### src/rtl/uart_pkg.sv
// Shared UART definitions: byte width and the launch-controller state encoding.
package uart_pkg;

  localparam int UART_DATA_W = 8;

  typedef enum logic [1:0] {
    IDLE      = 2'd0,
    WAIT_BUSY = 2'd1,
    WAIT_DONE = 2'd2
  } tx_feed_state_t;

endpackage

### src/rtl/uart_byte_fifo.sv
// Byte FIFO: storage, read/write pointers, occupancy count, full/empty flags and a
// one-cycle overflow pulse for rejected pushes. Flush clears the queue at the edge.
module uart_byte_fifo
  import uart_pkg::*;
#(
  parameter int DEPTH  = 8,
  parameter int DATA_W = UART_DATA_W,
  localparam int AW    = $clog2(DEPTH),
  localparam int CW    = AW + 1
) (
  input  logic              clk,
  input  logic              rst_n,
  input  logic              push,
  input  logic [DATA_W-1:0] push_data,
  input  logic              pop,
  input  logic              flush,
  output logic [DATA_W-1:0] head_data,
  output logic              full,
  output logic              empty,
  output logic [CW-1:0]     count,
  output logic              overflow
);

  localparam logic [AW-1:0] PTR_ONE = AW'(1);
  localparam logic [CW-1:0] CNT_ONE = CW'(1);
  localparam logic [CW-1:0] CNT_MAX = CW'(DEPTH);

  logic [DATA_W-1:0] mem_q [DEPTH];
  logic [DATA_W-1:0] mem_d [DEPTH];
  logic [AW-1:0]     wr_ptr_q, wr_ptr_d;
  logic [AW-1:0]     rd_ptr_q, rd_ptr_d;
  logic [CW-1:0]     count_q, count_d;
  logic              full_q, full_d;
  logic              empty_q, empty_d;
  logic              overflow_q, overflow_d;
  logic              push_ok_s;
  logic              pop_ok_s;

  // A push may use the slot freed by a same-cycle pop; flush overrides both.
  always_comb begin
    pop_ok_s   = pop & ~empty_q & ~flush;
    push_ok_s  = push & ~flush & (~full_q | pop_ok_s);
    overflow_d = push & full_q & ~pop_ok_s & ~flush;
  end

  // Next-state for storage, pointers and occupancy.
  always_comb begin
    mem_d    = mem_q;
    wr_ptr_d = wr_ptr_q;
    rd_ptr_d = rd_ptr_q;
    count_d  = count_q;
    if (flush) begin
      wr_ptr_d = '0;
      rd_ptr_d = '0;
      count_d  = '0;
    end else begin
      if (push_ok_s) begin
        mem_d[wr_ptr_q] = push_data;
        wr_ptr_d        = wr_ptr_q + PTR_ONE;
      end else begin
        wr_ptr_d = wr_ptr_q;
      end
      if (pop_ok_s) begin
        rd_ptr_d = rd_ptr_q + PTR_ONE;
      end else begin
        rd_ptr_d = rd_ptr_q;
      end
      case ({push_ok_s, pop_ok_s})
        2'b10:   count_d = count_q + CNT_ONE;
        2'b01:   count_d = count_q - CNT_ONE;
        default: count_d = count_q;
      endcase
    end
    full_d  = (count_d == CNT_MAX);
    empty_d = (count_d == '0);
  end

  // Register FIFO state and flags.
  always_ff @(posedge clk or negedge rst_n) begin
    if (!rst_n) begin
      mem_q      <= '{default: '0};
      wr_ptr_q   <= '0;
      rd_ptr_q   <= '0;
      count_q    <= '0;
      full_q     <= 1'b0;
      empty_q    <= 1'b1;
      overflow_q <= 1'b0;
    end else begin
      mem_q      <= mem_d;
      wr_ptr_q   <= wr_ptr_d;
      rd_ptr_q   <= rd_ptr_d;
      count_q    <= count_d;
      full_q     <= full_d;
      empty_q    <= empty_d;
      overflow_q <= overflow_d;
    end
  end

  assign head_data = mem_q[rd_ptr_q];
  assign full      = full_q;
  assign empty     = empty_q;
  assign count     = count_q;
  assign overflow  = overflow_q;

endmodule

### src/rtl/uart_tx_feeder.sv
// Launch controller in front of the UART transmitter: buffers bytes and issues one
// single-cycle start strobe per byte when the transmitter is idle. A byte whose strobe
// is never acknowledged by tx_busy within BUSY_TIMEOUT cycles is abandoned.
module uart_tx_feeder
  import uart_pkg::*;
#(
  parameter int DEPTH        = 8,
  parameter int DATA_W       = UART_DATA_W,
  parameter int BUSY_TIMEOUT = 4
) (
  input  logic                     clk,
  input  logic                     rst_n,
  input  logic                     wr_en,
  input  logic [DATA_W-1:0]        wr_data,
  input  logic                     flush,
  output logic                     full,
  output logic                     empty,
  output logic [$clog2(DEPTH):0]   count,
  output logic                     overflow,
  input  logic                     tx_busy,
  output logic                     tx_start,
  output logic [DATA_W-1:0]        tx_data
);

  localparam int TW = $clog2(BUSY_TIMEOUT) + 1;
  localparam logic [TW-1:0] TMO_LAST = TW'(BUSY_TIMEOUT - 1);
  localparam logic [TW-1:0] TMO_ONE  = TW'(1);

  tx_feed_state_t    state_q, state_d;
  logic              tx_start_q, tx_start_d;
  logic [DATA_W-1:0] tx_data_q, tx_data_d;
  logic [TW-1:0]     tmo_q, tmo_d;
  logic              pop_s;
  logic [DATA_W-1:0] head_s;
  logic              fifo_empty_s;

  uart_byte_fifo #(
    .DEPTH  (DEPTH),
    .DATA_W (DATA_W)
  ) u_fifo (
    .clk       (clk),
    .rst_n     (rst_n),
    .push      (wr_en),
    .push_data (wr_data),
    .pop       (pop_s),
    .flush     (flush),
    .head_data (head_s),
    .full      (full),
    .empty     (fifo_empty_s),
    .count     (count),
    .overflow  (overflow)
  );

  // Launch FSM next-state: pop and strobe from IDLE, then track the busy handshake.
  always_comb begin
    state_d    = state_q;
    tx_start_d = 1'b0;
    tx_data_d  = tx_data_q;
    tmo_d      = tmo_q;
    pop_s      = 1'b0;
    case (state_q)
      IDLE: begin
        if (!fifo_empty_s && !tx_busy && !flush) begin
          pop_s      = 1'b1;
          tx_data_d  = head_s;
          tx_start_d = 1'b1;
          tmo_d      = '0;
          state_d    = WAIT_BUSY;
        end else begin
          state_d = IDLE;
        end
      end
      WAIT_BUSY: begin
        if (tx_busy) begin
          tmo_d   = '0;
          state_d = WAIT_DONE;
        end else if (tmo_q == TMO_LAST) begin
          // Transmitter never took the byte: drop it rather than re-queue.
          tmo_d   = '0;
          state_d = IDLE;
        end else begin
          tmo_d   = tmo_q + TMO_ONE;
          state_d = WAIT_BUSY;
        end
      end
      WAIT_DONE: begin
        if (!tx_busy) begin
          state_d = IDLE;
        end else begin
          state_d = WAIT_DONE;
        end
      end
      default: begin
        tmo_d   = '0;
        state_d = IDLE;
      end
    endcase
  end

  // Launch FSM state, timeout counter and registered transmitter outputs.
  always_ff @(posedge clk or negedge rst_n) begin
    if (!rst_n) begin
      state_q    <= IDLE;
      tx_start_q <= 1'b0;
      tx_data_q  <= '0;
      tmo_q      <= '0;
    end else begin
      state_q    <= state_d;
      tx_start_q <= tx_start_d;
      tx_data_q  <= tx_data_d;
      tmo_q      <= tmo_d;
    end
  end

  assign empty    = fifo_empty_s;
  assign tx_start = tx_start_q;
  assign tx_data  = tx_data_q;

endmodule
### config.mk
export PLATFORM = ihp-sg13g2
export DESIGN_NAME = uart_tx_feeder
export DESIGN_NICKNAME = d
export VERILOG_FILES = /design/src/rtl/uart_pkg.sv /design/src/rtl/uart_byte_fifo.sv /design/src/rtl/uart_tx_feeder.sv
export SDC_FILE = /design/constraint.sdc
export NUM_CORES = 1
export LEC_CHECK = 0
export BUFFER_PORTS_ARGS = -buffer_cell sg13g2_buf_2
export CORE_UTILIZATION = 53
export CTS_BUF_LIST = sg13g2_buf_16
export CTS_CLUSTER_DIAMETER = 120
export DETAILED_ROUTE_END_ITERATION = 10
export GPL_TIMING_DRIVEN = 0
export PLACE_DENSITY = 0.81
export SKIP_CTS_REPAIR_TIMING = 1
export SLEW_MARGIN = 20
export SYNTH_ARGS = -nofsm -noshare
export SYNTH_HDL_FRONTEND = slang
export SYNTH_SLANG_ARGS = --single-unit
### constraint.sdc
create_clock -name clk -period 1.5 [get_ports clk]
set_input_delay 0.3 -clock clk [delete_from_list [all_inputs] [get_ports clk]]
set_output_delay 0.3 -clock clk [all_outputs]
set_load 0.005 [all_outputs]
==> Yosys cells after proc, flatten, opt, wreduce, memory -nomap -nowiden <==
Index checks and enable logic that the tools add are counted.
Widths: inputs -> output; s select.
{ "word_totals": {"wordCells": 84, "output_inout_bits": 16, "inputBits": 13, "ff_bits": 91} }
{ "classes": {"order_cmp": 3, "n_reduce_logical": 13, "eq_ne": 7, "addsub": 5, "muxes": 23, "n_bitwise": 15} }
{ "ops": {"columns": ["cell", "count"], "rows": [
  ["$bwmux 64", 1],
  ["$bmux 8 s3", 1],
  ["$demux 8 s3", 1],
  ["$mux 8", 3],
  ["$mux 3", 7],
  ["$add 3x1->3 const B", 3],
  ["$pmux 3 s3", 1],
  ["$ge 4x4->1 const B", 2],
  ["$not 3->4", 2],
  ["$pmux 4 s2", 1],
  ["$and 1x1->1", 7],
  ["$pmux 2 s3", 1],
  ["$reduce_and 2->1", 3],
  ["$not 1->1", 5],
  ["$add 4x1->4 const B", 1],
  ["$eq 2x1->1 const B", 2],
  ["$eq 2x2->1 const B", 2],
  ["$eq 4x4->1 const B", 1],
  ["$logic_not 4->1", 1],
  ["$lt 4x1->1 const B", 1],
  ["$mux 1", 4],
  ["$mux 2", 2],
  ["$mux 4", 1],
  ["$reduce_bool 2->1", 2],
  ["other kinds (7)", 11]
]} }

==> Depth between registers and ports, before layout <==
Gate-level depths: netlist of run 1.
{ "logic_depth": {"word_depth": 13, "ltp_mapped": 8} }

==> Hierarchy <==
Synthesis of run 1 repeated with hierarchy kept, for this count alone.
{ "unflattened": {"hier_cells": 286, "hier_area_um2": 7562.4} }
{ "modules_own_cells": {"columns": ["module", "cells_each", "area_per_inst_um2", "seq_area_each_um2", "instances"], "rows": [
  ["uart_byte_fifo", 241, 6471.9, 3772.1, 1],
  ["uart_tx_feeder", 45, 1090.5, 685.8, 1]
]} }

==> Least setup slack after synthesis of run 1 <==
OpenSTA, ideal clock, no wires.
{ "synth_timing": {"path_type": "input to register", "startpoint": "input flush", "endpoint": "register u_fifo.mem_q[16] in the netlist's numbering", "t_required_ns": 1.378, "stages": 8, "path_buffers": 3, "setup_slack_ns": -0.014, "arrival_ns": 1.392, "cell_sequence": "buf_2 -> or4_1 -> buf_4 -> inv_2 -> o21ai_1 -> buf_4 -> nor4_2 -> mux2_1"} }
{ "synth_between": {"elab_chain_len": 9, "word_cells_on_any_way": 11, "cone_classes": "mux: 2; bitwise: 6; reduce/logical: 3"} }
{ "synth_rtl": {"columns": ["item", "line_no", "rtl"], "rows": [
  ["start: declaration", "uart_tx_feeder.sv:15", "input logic flush,"],
  ["$logic_not 1->1", "uart_tx_feeder.sv:63", "if (!fifo_empty_s && !tx_busy && !flush) begin"],
  ["$logic_and 1x1->1", "uart_tx_feeder.sv:63", null],
  ["$mux 1", "uart_tx_feeder.sv:63", null],
  ["$mux 1", "uart_tx_feeder.sv:61", "case (state_q)"],
  ["$and 1x1->1 (2 in a row)", "uart_byte_fifo.sv:41", "pop_ok_s = pop & ~empty_q & ~flush;"],
  ["$or 1x1->1", "uart_byte_fifo.sv:42", "push_ok_s = push & ~flush & (~full_q | pop_ok_s);"],
  ["$and 1x1->1", "uart_byte_fifo.sv:42", null],
  ["$reduce_and 2->1 (no line) (*)", null, null],
  ["end signal: assignment", "uart_byte_fifo.sv:89", "mem_q <= mem_d;"],
  ["end: declaration", "uart_byte_fifo.sv:28", "logic [DATA_W-1:0] mem_q [DEPTH];"]
]} }
Mark *: on every way between the ends. The rest lies on a longest branch, timed or not.
A chain may end at the register's enable or synchronous reset.

==> Worst setup path in the final report of run 1 <==
{ "layout_timing": {"startpoint": "register state_q[0]", "endpoint": "register u_fifo.rd_ptr_q[2]"} }
{ "layout_between": {"elab_chain_len": 5} }
{ "layout_rtl": {"columns": ["item", "line_no", "rtl"], "rows": [
  ["start: declaration", "uart_tx_feeder.sv:29", "tx_feed_state_t state_q, state_d;"],
  ["start signal: assignment", "uart_tx_feeder.sv:108", "state_q <= state_d;"],
  ["$logic_not 2->1", "uart_tx_feeder.sv:61", null],
  ["$mux 1", "uart_tx_feeder.sv:61", null],
  ["named net pop_s", "uart_tx_feeder.sv:33", "logic pop_s;"],
  ["$and 1x1->1 (2 in a row)", "uart_byte_fifo.sv:41", null],
  ["$reduce_bool 2->1 (no line)", null, null],
  ["end signal: assignment", "uart_byte_fifo.sv:91", "rd_ptr_q <= rd_ptr_d;"],
  ["end: declaration", "uart_byte_fifo.sv:31", "logic [AW-1:0] rd_ptr_q, rd_ptr_d;"]
]} }
The timed path passes the listed nets, and every way through them passes these cells.

==> impl_results.md, run 1 <==
- Status: complete, but fails checks
- Violated checks: max-fanout violations
- Max IR drop VDD: 6597 uV
- Post-route total power: 7.210 mW
- Die area: 23,950 um^2
- Yosys warnings: 1
- Setup-failing EPs final: 0
- Clock Latency Late Sink: 210 ps
- Distinct cells, synth: 30
- Seq/Total Area, Yosys: 58.65%
- Area added between synthesis and finish: 18.86%
- Io pins: 29
- Vias: 2,790
- Startpoint types: flip-flop
- Root Driver: buf_16
- Worst setup EP type: flip-flop
- Initial antenna violation count: 0
- Final Cell Area: 9034 um^2
- Crit path arrival time: 1530 ps
- Worst slew margin: 87.89%
- Pwr/cell area: 798.1 nW/um^2
- Post-DP HPWL: 9354 um
- Max Cap Viol: 0
- FMAX: 0.6826 GHz
- Core region area: 13,950 um^2
- Residual DRC: 0
- IO buf count: 27
- Routability cong.: 0.4531
- Grt ovf: 0
- First-pass GRT wire length: 21,020 um
- Vias per cell: 7.063
- CTS Sinks: 91
- Initial Util: 54.49%
- Nets: 405
- DR iter-0 viols: 210
- Final max-slew violation count: 0
- FP Rows: 31
- N_diodes: 0
- Clock-pin slew on the worst setup and hold paths: 20 ps
- Largest net degree at the start of global routing: 17
- Share of post-route cells with drive strength above 1: 17.97%
- Die height: 154.8 um
- Drt wl/cell: 35.16 um
- Num CTS Buffers: 17
- DRT antenna net count: 0
- 1st-pass router iterations: 4
- Most common cell after layout, fill and taps aside: dfrbpq_1
- Vias in the first global route: 2,977
- Hold WC Path Type: in -> reg
- CTS Buffer Depth: 2
- Kind of critical path: reg -> reg
- CTS tree: built
- LEAKAGE: 382.9 nW
- Tcrit/Tclk final: 97.67%
- Crit-path max FO: 8
- Max-fanout violation count: 1
- Endpoints failing hold: 0
- Post-Syn Instances: 313
- Syn Nets: 326
- Synth Register Bits: 91
- Cell Area, Placed: 8069 um^2
- Final min period: 1465 ps
- Mean post-synth cell area: 24.28 um^2
- N_taps: 0
- Die width: 154.8 um
- Setup Skew: 3.825 ps
- Setup WS post-layout: 34.93 ps
- Most frequent cells in the layout: 89 x dfrbpq_1, 68 x mux2_1, 33 x buf_1, 33 x buf_2, 17 x buf_16
- Tightest Pin Transition: 303.6 ps
- CP Data Required Time: 1570 ps
- Post-Place Worst Slack: -442.3 ps
- All-layer global routing usage: 8.037%
- Htree depth: 4
- Aggregate routed wire length: 13,890 um
- Synthesized area: 7601 um^2
## critical path, stage by stage, from the launching register on
cell and delay [ps]:
dfrbpq_2 190, buf_8 80, or4_1 230, buf_8 100, inv_4 30, buf_1 140
buf_2 170, nand3_1 120, xor2_1 130, nor2_1 130
## cell families after synthesis
family                 count (synthesis)  share of synthesized area (%)
AND/OR/NAND/NOR                       73                          9.143
multiplexers                          84                          24.25
XOR/XNOR                               7                          1.337
flip-flops                            91                          58.65
AO/OA/AOI/OAI                         31                          3.867
buffers and inverters                 27                          2.745
## through the flow
stage                     hold slack, ps  cells  util (%)  TNS, ps
final                              259.1    395     64.76        0
after global placement             266.1    340     56.44   -24140
after CTS                          239.3    389     63.57   -14350
after detailed placement           272.9    367     57.84   -18100
after floorplan                    256.5    313         -   -73.26
after global routing               237.7    395     64.76   -403.5
## registers in the layout, summed over array words and instances, names as in the netlist
signal and count:
u_fifo.overflow 1, state_q 2, u_fifo.count 4, u_fifo.wr_ptr_q 3, tx_start 1, u_fifo.rd_ptr_q 3
tmo_q 3, u_fifo.empty 1, u_fifo.mem_q 64, tx_data 8, u_fifo.full 1
## final timing paths
| path | from | to | slack (ps) | cells past startpoint |
|---|---|---|---|---|
| min in group asynchronous | rst_n | u_fifo.mem_q[18] | 470 | 2 |
| max in group asynchronous | rst_n | u_fifo.mem_q[36] | 200 | 5 |
| max reg2reg | state_q[0] | u_fifo.rd_ptr_q[2] | 30 | 9 |
| min | tx_busy | state_q[1] | 260 | 2 |
| max | state_q[0] | u_fifo.rd_ptr_q[2] | 30 | 9 |
| min reg2reg | tx_data[5] | tx_data[5] | 280 | 2 |
## metal layers
metal	GRT usage (%)	routed length, um	vias up
Metal1	-	-	1384
Metal2	20.56	7793	1352
Metal3	12.25	5755	54
Metal4	0.3440	339	0
Metal5	0	0	-
## power by group
group          switching, mW  internal (mW)
Sequential             0.168           3.89
Combinational          0.316          0.455
Clock                  0.736           1.64
## cells in the mapped netlist
library cell  number  share of area (%)
a21oi_1           13                1.6
nor2b_1           11                1.3
nand3_1            6               0.72
buf_2              2               0.24
nor2_1            12                1.1
inv_2              1              0.095
xor2_1             4               0.76
dfrbpq_1          91                 59
and2_1             3               0.36
inv_1              7               0.50
mux4_1            16                8.0
or2_1              3               0.36
a21o_1             2               0.33
buf_1             14                1.3
or4_1              1               0.19
nand4_1            5               0.72
nand2_1           15                1.4
or3_1              3               0.50
o21ai_1           15                1.8
mux2_1            68                 16
a221oi_1           1               0.19
nand2b_1           4               0.48
xnor2_1            3               0.57
nor3_2             2               0.43
nor3_1             1               0.12
nor4_2             2               0.57
nand3b_1           2               0.33
and3_1             2               0.33
buf_4              3               0.57
nor4_1             1               0.14
## final cells by class
cell class                      count  area [um^2]
Clock inverter                      5        27.22
Multi-Input combinational cell    195         2934
Sequential cell                    91         4462
Timing Repair Buffer               62        620.5
Inverter                            8        48.99
Fill cell                         602         4915
Clock buffer                       17        771.1
Buffer                             17        170.6
Note: power is estimated with default switching activity, not from simulation.
==> inputs of run 2 (changes only) <==
==> constraint.sdc (replaced) <==
create_clock -name clk -period 1.5 [get_ports clk]
set_input_delay 0.3 -clock clk [delete_from_list [all_inputs] [get_ports clk]]
set_output_delay 0.3 -clock clk [all_outputs]
set_load 0.1 [all_outputs]
==> impl_results.md, run 2 (same netlist as run 1, synthesis figures left out) <==
- Status: complete, but fails checks
- Violated checks: max-fanout violations
- Share of post-route cells with drive strength above 1: 18.43%
- Vias: 2,818
- Final min period: 1427 ps
- N_diodes: 0
- Clock Latency Late Sink: 220 ps
- Register bank with the most flops: u_fifo.mem_q
- Crit-path max FO: 8
- Pwr/cell area: 842.6 nW/um^2
- N_taps: 0
- Clock-pin slew on the worst setup and hold paths: 20 ps
- Endpoints failing hold: 0
- Final hold slack: 251.4 ps
- Drt wl/cell: 34.44 um
- Die width: 154.8 um
- Max IR drop VDD: 10,020 uV
- DR WL Metal4: 534 um
- DRT antenna net count: 0
- Post-DP HPWL: 9215 um
- IO buf count: 27
- Nets: 406
- Area added between synthesis and finish: 19.22%
- Aggregate routed wire length: 13,640 um
- Initial antenna violation count: 0
- Htree depth: 4
- First-pass GRT wire length: 20,970 um
- Die area: 23,950 um^2
- Core region area: 13,950 um^2
- DR iter-0 viols: 221
- Worst slew margin: 89.72%
- Final Cell Area: 9061 um^2
- Worst setup EP type: flip-flop
- Final cell count without fillers: 396
- Initial Util: 54.49%
- Largest net degree at the start of global routing: 17
- Most common cell after layout, fill and taps aside: dfrbpq_1
- Root Driver: buf_16
- Routability cong.: 0.4537
- All-layer global routing usage: 7.966%
- Crit path arrival time: 1510 ps
- Tcrit/Tclk final: 95.15%
- CP Data Required Time: 1590 ps
- Hold WC Path Type: in -> reg
- LEAKAGE: 385.3 nW
- Die height: 154.8 um
- CTS tree: built
- FP Rows: 31
- Kind of critical path: reg -> reg
- Setup-failing EPs final: 0
- FMAX: 0.7006 GHz
- Cell Area, Placed: 8078 um^2
- DP Cell Count: 368
- Io pins: 29
- CTS Buffer Depth: 2
- Max reg flops: 64
- Setup Skew: 10.16 ps
- Vias per cell: 7.116
- # fillers: 594
- Final max-slew violation count: 0
- Max-fanout violation count: 1
- Vias in the first global route: 2,929
- Most frequent cells in the layout: 91 x dfrbpq_1, 68 x mux2_1, 33 x buf_2, 31 x buf_1, 17 x buf_16
- CTS Sinks: 91
- Tightest Pin Transition: 257.7 ps
- Startpoint types: flip-flop
- DR WL Metal3: 5632 um
- Residual DRC: 0
- Metal2 wire length: 7473 um
- Max Cap Viol: 0
- 1st-pass router iterations: 4
- Num CTS Buffers: 17
- Grt ovf: 0
[run 2: per-layer routing]
layer | global-route usage [%] | share of wire [%] | vias to the layer above
Metal5 | 0 | 0 | -
Metal4 | 0 | 3.9 | 0
Metal3 | 11.96 | 41 | 79
Metal2 | 20.96 | 55 | 1357
Metal1 | - | - | 1382
[run 2: worst paths after layout]
path	startpoint	end	slack, ps	cells after the start
max in group asynchronous	rst_n	u_fifo.mem_q[17]	300	5
hold reg to reg	tx_data[4]	tx_data[4]	280	2
min in group asynchronous	rst_n	u_fifo.mem_q[3]	610	3
setup / recovery	state_q[0]	u_fifo.mem_q[50]	70	10
setup reg to reg	state_q[0]	u_fifo.mem_q[50]	70	10
hold / removal	tx_busy	state_q[1]	250	2
[run 2: critical path, stage by stage (launching register included)]
cell	delay, ps
dfrbpq_1	160
buf_4	70
buf_4	90
or4_1	210
buf_8	100
inv_4	30
o21ai_1	60
buf_4	100
nor4_2	160
buf_8	140
mux2_1	180
[run 2: area by class of cell]
type | count | area (um^2) | area share, %
Sequential cell | 91 | 4458 | 49.20
Multi-Input combinational cell | 195 | 2934 | 32.38
Clock buffer | 17 | 771.1 | 8.510
Timing Repair Buffer | 62 | 622.3 | 6.868
Buffer | 18 | 197.8 | 2.183
Inverter | 8 | 50.80 | 0.5607
Clock inverter | 5 | 27.22 | 0.3004
[run 2: report_power, final]
part | internal [mW] | switching (mW)
clock network | 1.64 | 0.747
registers | 3.89 | 0.165
logic | 0.459 | 0.732
[run 2: stage by stage]
stage / power (mW) / setup WS, ps / utilization [%] / TNS [ps]
after floorplan: 4.932 / -49.80 / - / -461.4
after global placement: 5.176 / -413.8 / 56.45 / -24640
after detailed placement: 5.227 / -450.5 / 57.91 / -18470
after CTS: 7.631 / -394.2 / 63.63 / -14230
after global routing: 7.839 / -10.42 / 64.96 / -27.38
final: 7.635 / 72.68 / 64.96 / 0
==> inputs of run 3 (changes only) <==
- SYNTH_HIERARCHICAL: default -> 1
==> impl_results.md, run 3 <==
- Sw frac: 20.74%
- Status: complete, but fails checks
- Tcrit/Tclk final: 107.7%
- N_diodes: 0
- Multiplexer area fraction after synthesis: 27.74%
- Initial Util: 54.21%
- Die width: 154.5 um
- Post-DP HPWL: 8594 um
- Hold WC Path Type: in -> reg
- Post-Syn Instances: 286
- Clock power share: 32.6%
- Crit path arrival time: 1700 ps
- Area contributors post-synth: dfrbpq_1 59%, mux2_1 20%, mux4_1 8.1%
- 1st-pass router iterations: 4
- Io pins: 29
- Xor/xnor share of the synthesized area: 2.111%
- Syn Nets: 299
- Distinct cells, synth: 35
- Slowest cell on crit path: dfrbpq_2
- Most frequent cells in the layout: 90 x dfrbpq_1, 81 x mux2_1, 36 x buf_1, 33 x buf_2, 21 x inv_1
- Crit-path max FO: 8
- CTS Sinks: 91
- Worst slew margin: 87.43%
- Final max-slew violation count: 0
- Initial antenna violation count: 0
- Reg power frac: 53.4%
- CP Data Required Time: 1590 ps
- Worst setup EP type: flip-flop
- Endpoints failing hold: 0
- IO buf count: 28
- Min-delay src: tx_busy
- Power Internal: 5.892 mW
- Worst r2r src: u_fifo/empty
- # fillers: 576
- Routability cong.: 0.4492
- RSZ-0062 raised after global routing: yes
- Tightest Pin Transition: 315.2 ps
- Residual DRC: 0
- Pwr/cell area: 810.5 nW/um^2
- Aggregate routed wire length: 12,960 um
- Setup Skew: 15.75 ps
- Yosys warnings: 4
- Synthesized area: 7562 um^2
- First-pass GRT wire length: 19,110 um
- Grt ovf: 0
- Vias: 2,687
- LEAKAGE: 381.4 nW
- Final min period: 1616 ps
- Worst path cell trace: buf_1, buf_1, buf_1, buf_1, buf_1, buf_1, nand2_2, a21oi_2, nand2b_2, nor3_2, buf_8, mux2_1
- Worst R2R Setup Slack: -120 ps
- FP Rows: 31
- DP Cell Count: 339
- Htree depth: 4
- Num CTS Buffers: 17
- Post-Place Worst Slack: -766.7 ps
- Vias in the first global route: 2,750
- Most common cell after layout, fill and taps aside: dfrbpq_1
- Commonest cells in the netlist: 91 x dfrbpq_1, 82 x mux2_1, 16 x mux4_1, 14 x nor2_1
- Max-fanout violation count: 1
- Most area-hungry cell type in the Yosys netlist: dfrbpq_1
- Hold EP: state_q[1]
- Post-synthesis simple-gate area fraction: 7.534%
- Largest net degree at the start of global routing: 17
- Worst hold path depth: 2
- DRT antenna net count: 0
- Comb power frac: 14.1%
- N_taps: 0
- Main flop type after synthesis: dfrbpq_1
- Drt wl/cell: 33.23 um
- Final cell count without fillers: 390
- Root Driver: buf_16
- Core region area: 13,950 um^2
- Largest stage delay on the critical path: 190 ps
- CTS Buffer Depth: 2
- Synth Register Bits: 91
- Post-route total power: 7.434 mW
- Die height: 154.5 um
- Setup-failing EPs final: 57
- All-layer global routing usage: 7.299%
- Die area: 23,850 um^2
- Top-count cell post-synth: dfrbpq_1
- Post-synth top area share: 58.95%
- Kind of critical path: reg -> reg
- Max IR drop VDD: 14,430 uV
- Area added between synthesis and finish: 21.28%
- Nets: 390
- Mean post-synth cell area: 26.44 um^2
- Vias per cell: 6.890
- Most frequent CP cell: buf_1
- Max Cap Viol: 0
- Largest family of logic cells by synthesized area: multiplexers
- Share of post-route cells with drive strength above 1: 20.51%
- R2r endpoint: u_fifo/mem_q[10]
- R2R depth: 12
- Max reg flops: 64
- Psw: 1.542 mW
- Compound-Gate Fraction of Synth Area: 1.463%
- Seq/Total Area, Yosys: 58.95%
- Violated checks: max-fanout violations, negative setup slack
- Clock Latency Late Sink: 220 ps
- Startpoint types: flip-flop
- DR iter-0 viols: 158
- Setup WS post-layout: -116.1 ps
- Clock-pin slew on the worst setup and hold paths: 20 ps
- CTS tree: built
- FMAX: 0.6188 GHz
- Register bank with the most flops: u_fifo/mem_q
==> run 3: cell count changes after synthesis, moves of 3 or more <==
| cell | delta |
|---|---|
| a21oi_1 | -10 |
| buf_1 | -8 |
| mux2_1 | +14 |
| nand2_1 | -9 |
| nor2b_1 | -9 |
| o21ai_1 | -10 |
| or3_1 | -3 |
==> run 3: cell type report <==
cell class                 instances  area [um^2]  area share [%]
timing repair buffer              72        714.9           7.794
buffer                            11        161.5           1.761
inverter                           7        43.55          0.4748
clock buffer                      17        771.1           8.408
multi-input combinational        177         2939           32.05
clock inverter                    15        81.65          0.8902
sequential                        91         4460           48.63
==> run 3: cell families (layout without fill, tap and decap cells) <==
group,count (synthesis),after routing
DFF,91,91
muxes,98,98
and+or+nand+nor,57,57
buffers and inverters,18,122
AOI/OAI and AO/OA,11,11
xor gates and xnor gates,11,11
==> run 3: layer usage <==
| metal | GRT usage (%) | wire length (um) |
|---|---|---|
| Metal2 | 19.24 | 7486 |
| Metal3 | 10.93 | 5315 |
| Metal4 | 0 | 158 |
| Metal5 | 0 | 0 |
==> run 3: metrics by stage <==
step | setup TNS [ps] | cell area, um^2 | hold slack [ps] | util (%)
floorplan | -3100 | 7570 | 243.4 | -
global placement | -35850 | 7824 | 256.4 | 56.09
detailed placement | -45780 | 8005 | 263.5 | 57.39
CTS | -29860 | 8858 | 255.9 | 63.50
global route | -7718 | 9172 | 261.2 | 65.75
finish | -4383 | 9172 | 261.6 | 65.75
==> run 3: worst max path at each step <==
stage	startpoint	to	cells past startpoint
after global routing	u_fifo/empty	u_fifo/mem_q[9]	12
after detailed placement	flush	u_fifo/mem_q[56]	10
final	u_fifo/empty	u_fifo/mem_q[10]	12
after floorplan	flush	u_fifo/mem_q[10]	8
after global placement	flush	u_fifo/mem_q[47]	9
after CTS	u_fifo/empty	u_fifo/mem_q[56]	10
==> run 3: power groups by stage <==
| stage | Sequential [mW] | Combinational (mW) | Clock (mW) |
|---|---|---|---|
| 6_report | 3.97 | 1.05 | 2.42 |
| 5_1_grt | 4.00 | 1.11 | 2.52 |
| 4_1_cts | 3.97 | 1.02 | 2.44 |
| 3_5_place_dp | 3.99 | 1.01 | 0 |
| 3_3_place_gp | 3.98 | 0.980 | 0 |
| 2_1_floorplan | 4.34 | 0.403 | 0 |
==> run 3: critical path, delay by kind of cell (launching register included) <==
| kind | cells | cell delay, ps |
|---|---|---|
| simple gates | 3 | 380 |
| buf+inv | 7 | 650 |
| compound gates | 1 | 130 |
| mux | 1 | 160 |
| flops | 1 | 190 |
